$ cat config.mk
export PLATFORM = ihp-sg13g2
export DESIGN_NAME = ps2_rx_fifo
export DESIGN_NICKNAME = d
export VERILOG_FILES = /design/src/rtl/ps2_pkg.sv /design/src/rtl/sync_fifo_fwft.sv /design/src/rtl/ps2_rx_fifo.sv
export SDC_FILE = /design/constraint.sdc
export NUM_CORES = 1
export LEC_CHECK = 0
export BUFFER_PORTS_ARGS = -buffer_cell sg13g2_buf_2
export CAP_MARGIN = 40
export CORE_MARGIN = 20
export CORE_UTILIZATION = 30
export DETAILED_ROUTE_END_ITERATION = 10
export REMOVE_ABC_BUFFERS = 1
export SETUP_SLACK_MARGIN = 0.15
export SLEW_MARGIN = 5
export SYNTH_ARGS = -nofsm -noshare
export SYNTH_HDL_FRONTEND = slang
export SYNTH_SLANG_ARGS = --single-unit
export TNS_END_PERCENT = 5
$ cat constraint.sdc
create_clock -name clk -period 1.6 [get_ports clk]
set_input_delay 0.32 -clock clk [delete_from_list [all_inputs] [get_ports clk]]
set_output_delay 0.32 -clock clk [all_outputs]
set_load 0.005 [all_outputs]
$ cat src/rtl/ps2_pkg.sv
// Shared PS/2 receiver definitions: frame FSM states, prefix codes and event-word layout.
package ps2_pkg;

    typedef enum logic [1:0] {
        ST_IDLE   = 2'd0,
        ST_DATA   = 2'd1,
        ST_PARITY = 2'd2,
        ST_STOP   = 2'd3
    } ps2_state_e;

    localparam logic [7:0] PS2_PFX_EXT = 8'hE0;
    localparam logic [7:0] PS2_PFX_REL = 8'hF0;

    localparam int unsigned PS2_EVT_W   = 10;
    localparam int unsigned PS2_EVT_EXT = 9;
    localparam int unsigned PS2_EVT_REL = 8;

    function automatic logic [PS2_EVT_W-1:0] ps2_event(input logic ext, input logic rel,
                                                       input logic [7:0] code);
        logic [PS2_EVT_W-1:0] w;
        w              = '0;
        w[PS2_EVT_EXT] = ext;
        w[PS2_EVT_REL] = rel;
        w[7:0]         = code;
        return w;
    endfunction

endpackage

$ cat src/rtl/sync_fifo_fwft.sv
// Single-clock first-word-fall-through FIFO; head word is visible on dout_o, forced to 0 when empty.
module sync_fifo_fwft #(
    parameter int unsigned WIDTH = 10,
    parameter int unsigned AW    = 3
) (
    input  logic             clk,
    input  logic             rst_n,
    input  logic             push_i,
    input  logic [WIDTH-1:0] din_i,
    input  logic             pop_i,
    output logic [WIDTH-1:0] dout_o,
    output logic             full_o,
    output logic             empty_o,
    output logic [AW:0]      count_o
);

    localparam int unsigned DEPTH = 1 << AW;

    logic [WIDTH-1:0] mem_q [DEPTH];
    logic [AW-1:0]    wr_ptr_q;
    logic [AW-1:0]    rd_ptr_q;
    logic [AW:0]      count_q;
    logic             do_push;
    logic             do_pop;

    assign empty_o = (count_q == '0);
    assign full_o  = (count_q == (AW+1)'(DEPTH));
    assign do_pop  = pop_i & ~empty_o;
    // A pop in the same clock frees the slot, so a push into a full FIFO still lands.
    assign do_push = push_i & (~full_o | do_pop);

    always_ff @(posedge clk) begin
        if (do_push) begin
            mem_q[wr_ptr_q] <= din_i;
        end
    end

    always_ff @(posedge clk or negedge rst_n) begin
        if (!rst_n) begin
            wr_ptr_q <= '0;
            rd_ptr_q <= '0;
            count_q  <= '0;
        end else begin
            if (do_push) begin
                wr_ptr_q <= wr_ptr_q + AW'(1);
            end
            if (do_pop) begin
                rd_ptr_q <= rd_ptr_q + AW'(1);
            end
            case ({do_push, do_pop})
                2'b10:   count_q <= count_q + (AW+1)'(1);
                2'b01:   count_q <= count_q - (AW+1)'(1);
                default: count_q <= count_q;
            endcase
        end
    end

    assign dout_o  = empty_o ? '0 : mem_q[rd_ptr_q];
    assign count_o = count_q;

endmodule

$ cat src/rtl/ps2_rx_fifo.sv
// PS/2 device-to-host receiver: pad sync, clock deglitch, 11-bit framing, E0/F0 prefix folding,
// event FIFO and sticky error flags.
module ps2_rx_fifo
    import ps2_pkg::*;
#(
    parameter int unsigned FILTER_LEN = 16,
    parameter int unsigned TIMEOUT_W  = 24,
    parameter int unsigned FIFO_AW    = 3
) (
    input  logic                 clk,
    input  logic                 rst_n,
    input  logic                 enable_rcv,
    input  logic                 kb_or_mouse,
    input  logic                 ps2clk_ext,
    input  logic                 ps2data_ext,
    input  logic                 rd_en,
    output logic [9:0]           dout,
    output logic                 empty,
    output logic [FIFO_AW:0]     count,
    output logic                 kb_interrupt,
    input  logic                 clear_err,
    output logic                 parity_err,
    output logic                 frame_err,
    output logic                 timeout_err,
    output logic                 overflow
);

    localparam int unsigned HI_LEN = FILTER_LEN / 4;
    localparam int unsigned LO_LEN = FILTER_LEN - HI_LEN;
    localparam logic [FILTER_LEN-1:0] EDGE_PAT = {{HI_LEN{1'b1}}, {LO_LEN{1'b0}}};

    logic                  clk_s1_q, clk_s2_q, dat_s1_q, dat_s2_q;
    logic [FILTER_LEN-1:0] filt_q;
    logic                  qual_edge;
    logic [TIMEOUT_W-1:0]  tmo_q;
    logic                  tmo_hit;
    ps2_state_e            state_q, state_d;
    logic [2:0]            bitcnt_q, bitcnt_d;
    logic [7:0]            shreg_q, shreg_d;
    logic                  byte_done, par_set, frm_set, tmo_set;
    logic                  ext_q, ext_d, rel_q, rel_d;
    logic                  push_q, push_d;
    logic [PS2_EVT_W-1:0]  word_q, word_d;
    logic                  fifo_full, fifo_empty, accept;
    logic                  kb_int_q, par_err_q, frm_err_q, tmo_err_q, ovf_q;

    // Oldest samples sit at the MSB end; the pattern matches exactly once per clean falling edge.
    assign qual_edge = (filt_q == EDGE_PAT) & enable_rcv;
    assign tmo_hit   = (&tmo_q) && (state_q != ST_IDLE);

    always_ff @(posedge clk or negedge rst_n) begin
        if (!rst_n) begin
            clk_s1_q <= 1'b1;
            clk_s2_q <= 1'b1;
            dat_s1_q <= 1'b1;
            dat_s2_q <= 1'b1;
            filt_q   <= '1;
            tmo_q    <= '0;
        end else begin
            clk_s1_q <= ps2clk_ext;
            clk_s2_q <= clk_s1_q;
            dat_s1_q <= ps2data_ext;
            dat_s2_q <= dat_s1_q;
            filt_q   <= {filt_q[FILTER_LEN-2:0], clk_s2_q};
            tmo_q    <= qual_edge ? '0 : tmo_q + TIMEOUT_W'(1);
        end
    end

    always_comb begin
        state_d   = state_q;
        bitcnt_d  = bitcnt_q;
        shreg_d   = shreg_q;
        byte_done = 1'b0;
        par_set   = 1'b0;
        frm_set   = 1'b0;
        tmo_set   = 1'b0;
        if (qual_edge) begin
            unique case (state_q)
                ST_IDLE: begin
                    if (!dat_s2_q) begin
                        state_d  = ST_DATA;
                        bitcnt_d = '0;
                    end
                end
                ST_DATA: begin
                    shreg_d  = {dat_s2_q, shreg_q[7:1]};
                    bitcnt_d = bitcnt_q + 3'd1;
                    if (bitcnt_q == 3'd7) begin
                        state_d = ST_PARITY;
                    end
                end
                ST_PARITY: begin
                    if ((^shreg_q) ^ dat_s2_q) begin
                        state_d = ST_STOP;
                    end else begin
                        par_set = 1'b1;
                        state_d = ST_IDLE;
                    end
                end
                ST_STOP: begin
                    state_d   = ST_IDLE;
                    byte_done = dat_s2_q;
                    frm_set   = ~dat_s2_q;
                end
                default: state_d = ST_IDLE;
            endcase
        end else if (tmo_hit) begin
            state_d = ST_IDLE;
            tmo_set = 1'b1;
        end
    end

    always_comb begin
        ext_d  = ext_q;
        rel_d  = rel_q;
        push_d = 1'b0;
        word_d = word_q;
        if (byte_done) begin
            if (kb_or_mouse) begin
                push_d = 1'b1;
                word_d = ps2_event(1'b0, 1'b0, shreg_q);
            end else if (shreg_q == PS2_PFX_EXT) begin
                ext_d = 1'b1;
            end else if (shreg_q == PS2_PFX_REL) begin
                rel_d = 1'b1;
            end else begin
                push_d = 1'b1;
                word_d = ps2_event(ext_q, rel_q, shreg_q);
                ext_d  = 1'b0;
                rel_d  = 1'b0;
            end
        end
    end

    assign accept = push_q & (~fifo_full | rd_en);

    always_ff @(posedge clk or negedge rst_n) begin
        if (!rst_n) begin
            state_q   <= ST_IDLE;
            bitcnt_q  <= '0;
            shreg_q   <= '0;
            ext_q     <= 1'b0;
            rel_q     <= 1'b0;
            push_q    <= 1'b0;
            word_q    <= '0;
            kb_int_q  <= 1'b0;
            par_err_q <= 1'b0;
            frm_err_q <= 1'b0;
            tmo_err_q <= 1'b0;
            ovf_q     <= 1'b0;
        end else begin
            state_q   <= state_d;
            bitcnt_q  <= bitcnt_d;
            shreg_q   <= shreg_d;
            ext_q     <= ext_d;
            rel_q     <= rel_d;
            push_q    <= push_d;
            word_q    <= word_d;
            kb_int_q  <= accept;
            // A new error wins over a simultaneous clear.
            par_err_q <= par_set | (par_err_q & ~clear_err);
            frm_err_q <= frm_set | (frm_err_q & ~clear_err);
            tmo_err_q <= tmo_set | (tmo_err_q & ~clear_err);
            ovf_q     <= (push_q & ~accept) | (ovf_q & ~clear_err);
        end
    end

    sync_fifo_fwft #(
        .WIDTH (PS2_EVT_W),
        .AW    (FIFO_AW)
    ) u_fifo (
        .clk     (clk),
        .rst_n   (rst_n),
        .push_i  (push_q),
        .din_i   (word_q),
        .pop_i   (rd_en),
        .dout_o  (dout),
        .full_o  (fifo_full),
        .empty_o (fifo_empty),
        .count_o (count)
    );

    assign empty        = fifo_empty;
    assign kb_interrupt = kb_int_q;
    assign parity_err   = par_err_q;
    assign frame_err    = frm_err_q;
    assign timeout_err  = tmo_err_q;
    assign overflow     = ovf_q;

endmodule

==> metrics.txt <==
outcome finished, violations left; failing checks max-fanout violations; Starting Density 30.7%; Pwr per Cell Area 685 nW/um2; Critical Path, Cell by Cell buf_8 > mux4_1 > nand2_1 > a21oi_2 > buf_2; Worst path depth 5; placer congestion estimate 0.481; unrepaired setup endpoints after global routing yes; depth of the most critical reg-to-reg path 6; Via density 5.80; clock-pin slew on the worst setup and hold paths 0.03 ns; antenna violations before repair 0; highest routed layer Metal4; Yosys reg bits 165; Fin Setup TNS 0 ns; CTS tree built; CP max stage cell dfrbpq_2; Core Box Area 44000 um2; final hold viol count 0; WP data arrival 1.23 ns; Required @ worst endpoint 1.28 ns; die width 252 um; Metal2 wire length 10.8 mm; Antenna Cells 0; routed vias 4443; Worst setup EP type output pin; first-pass GRT wire length 31.6 mm; 1st-iter DRT viols 185; slowest stage delay, CP 0.27 ns; gr ovfl total 0; FF-to-FF setup slack 0.24 ns; Metal3 WL post-DR 8.74 mm; Max-Cap Viols 0; residual DRC count 0; final hold slack 0.0542 ns; TritonCTS Buffers 49; final net count 771; Max VDD drop 14.7 mV; sequential area share after synthesis 59.8%; Final period util 96.9%; Leak 1.85 uW; H-tree level count 5; CP Buf/Inv Count 2; kind of start point of the critical path flip-flop; Setup Skew 0.00565 ns; routed wl Metal4 62 um; fmax 645 MHz; die area 63600 um2; Critical Path End dout[9]; minimum clock period 1.55 ns; Post-Syn Area 13500 um2; Antenna Nets Post-Route 0; reg-to-reg startpoint filt_q[3]$_DFF_PN1_; Synth cell types 39; clock buffer depth 3; Syn Inst Count 579; Die Y 252 um; Power, Total 11100 uW; DPL Wire Length 14.2 mm; FF-to-FF End word_q[5]$_DFFE_PN0P_; final wirelength 19.6 mm; # port buffers 27; design area 16200 um2; DR pass1 iterations 4; WL per Instance 25.6 um; cell family with most CP delay flip-flops; worst skew pair latency 0.37 ns; CTS Sinks 165; # hold bufs at CTS 0; All-Layer GR Usage 4.22%; Slew Limit Fails 0; I/O pins 28; P&R area growth vs syn 19.8%; setup violators final 0; crit path kind reg -> out; vias in the first global route 4875; pin count of the biggest net entering global routing 17; worst slew pin tran 0.275 ns; Cell Rows 55; Hold Path Depth 2; Mean Syn Cell Area 23.3 um2; Slew headroom 89.0%; setup ws final 0.0500 ns; clk root buf buf_8; Critical path origin u_fifo.rd_ptr_q[0]$_DFFE_PN0P_; layout cell share with drive strength beyond 1 17.0%; DP Area 14500 um2; pins over their fanout limit 1; HP Class in -> reg; YS warnings 1; worst slack at placement 0.124 ns; CP max FO 6; Tapcells 0
==> registers in the layout (all words and copies together) (netlist names), 2 cells and up <==
signal,flops
shreg_q,8
bitcnt_q,3
tmo_q,24
filt_q,16
u_fifo.rd_ptr_q,3
u_fifo.count_o,4
state_q,2
u_fifo.mem_q,80
word_q,10
u_fifo.wr_ptr_q,3
==> how the worst min path moves through the flow <==
stage | startpoint | end | slack [ns]
2_1_floorplan | clk_s1_q$_DFF_PN1_ | clk_s2_q$_DFF_PN1_ | 0.18
3_3_place_gp | clk_s2_q$_DFF_PN1_ | filt_q[0]$_DFF_PN1_ | 0.19
3_5_place_dp | clk_s2_q$_DFF_PN1_ | filt_q[0]$_DFF_PN1_ | 0.19
4_1_cts | ps2clk_ext | clk_s1_q$_DFF_PN1_ | 0.03
5_1_grt | ps2clk_ext | clk_s1_q$_DFF_PN1_ | 0.02
6_report | ps2data_ext | dat_s1_q$_DFF_PN1_ | 0.05
==> cell families (layout without fill, tap and decap cells) <==
group | count (synthesis) | count (layout) | share of synthesized area, %
AO/OA/AOI/OAI | 41 | 41 | 2.95
buffers and inverters | 62 | 170 | 4.18
flip-flops | 165 | 165 | 59.8
XOR/XNOR | 38 | 38 | 4.08
multiplexers | 116 | 116 | 18.5
AND/OR/NAND/NOR | 156 | 156 | 10.4
other | 1 | 80 | 0.0537
==> Yosys cell counts <==
master | number | area (um2)
xnor2_1 | 24 | 348
a21oi_1 | 20 | 181
nor3_1 | 7 | 63.5
a22oi_1 | 1 | 10.8
nor4_1 | 4 | 43.5
inv_2 | 1 | 7.26
nand4_1 | 4 | 43.5
nand2b_1 | 18 | 163
and3_1 | 3 | 38.1
mux4_1 | 20 | 762
a221oi_1 | 1 | 14.5
tiehi | 1 | 7.26
nand2b_2 | 1 | 14.5
nor2_2 | 1 | 10.9
nor2b_1 | 6 | 54.4
a21o_1 | 4 | 50.8
or2_1 | 1 | 9.07
or4_1 | 2 | 29.0
nand3b_1 | 2 | 25.4
and4_1 | 3 | 43.5
nand3_1 | 19 | 172
buf_1 | 19 | 138
inv_1 | 16 | 87.1
a21oi_2 | 1 | 14.5
buf_8 | 4 | 94.3
or3_1 | 1 | 12.7
mux2_1 | 96 | 1740
o21ai_1 | 14 | 127
nor2_1 | 42 | 305
and2_2 | 1 | 10.9
nor4_2 | 1 | 21.8
buf_2 | 15 | 136
nor2b_2 | 1 | 12.7
nor3_2 | 4 | 65.3
and2_1 | 4 | 36.3
buf_4 | 7 | 102
nand2_1 | 31 | 225
dfrbpq_1 | 165 | 8080
xor2_1 | 14 | 203
==> cells in the final DEF, fill, tap and decap left out, types with 18 or more instances in the layout <==
cell,count
nand2_1,26
buf_1,46
dfrbpq_1,163
mux2_1,96
buf_8,41
tiehi,80
nand2b_1,18
nand3_1,19
mux4_1,20
nor2_1,42
inv_1,21
xnor2_1,24
buf_2,41
==> metal layers <==
layer   vias up  global-route usage [%]
Metal1     2446                       -
Metal2     1977                    10.3
Metal3       20                    6.95
Metal4        0                       0
Metal5        -                       0
==> through the flow <==
stage	instances	utilization (%)
detailed placement	709	32.9
global route	766	36.8
floorplan	613	-
CTS	764	36.6
global placement	709	32.9
finish	766	36.8
==> repair_timing <==
action,4_1_cts,5_1_grt
pin swaps,2,4
setup endpoints to repair,11,11
gates resized for setup,16,6
setup buffers,1,2
==> where the power goes <==
group	internal [uW]	switching (uW)
Sequential	5640	93.8
Combinational	733	325
Clock	2970	1320
==> area by class of cell <==
cell class                      count  area (um2)
Inverter                           17        94.3
Clock buffer                       49        1500
Tie cell                           80         581
Clock inverter                      5        27.2
Multi-Input combinational cell    351        4930
Sequential cell                   165        8090
Fill cell                        2667       27800
Timing Repair Buffer               99         953
Note: power is estimated with default switching activity, not from simulation.
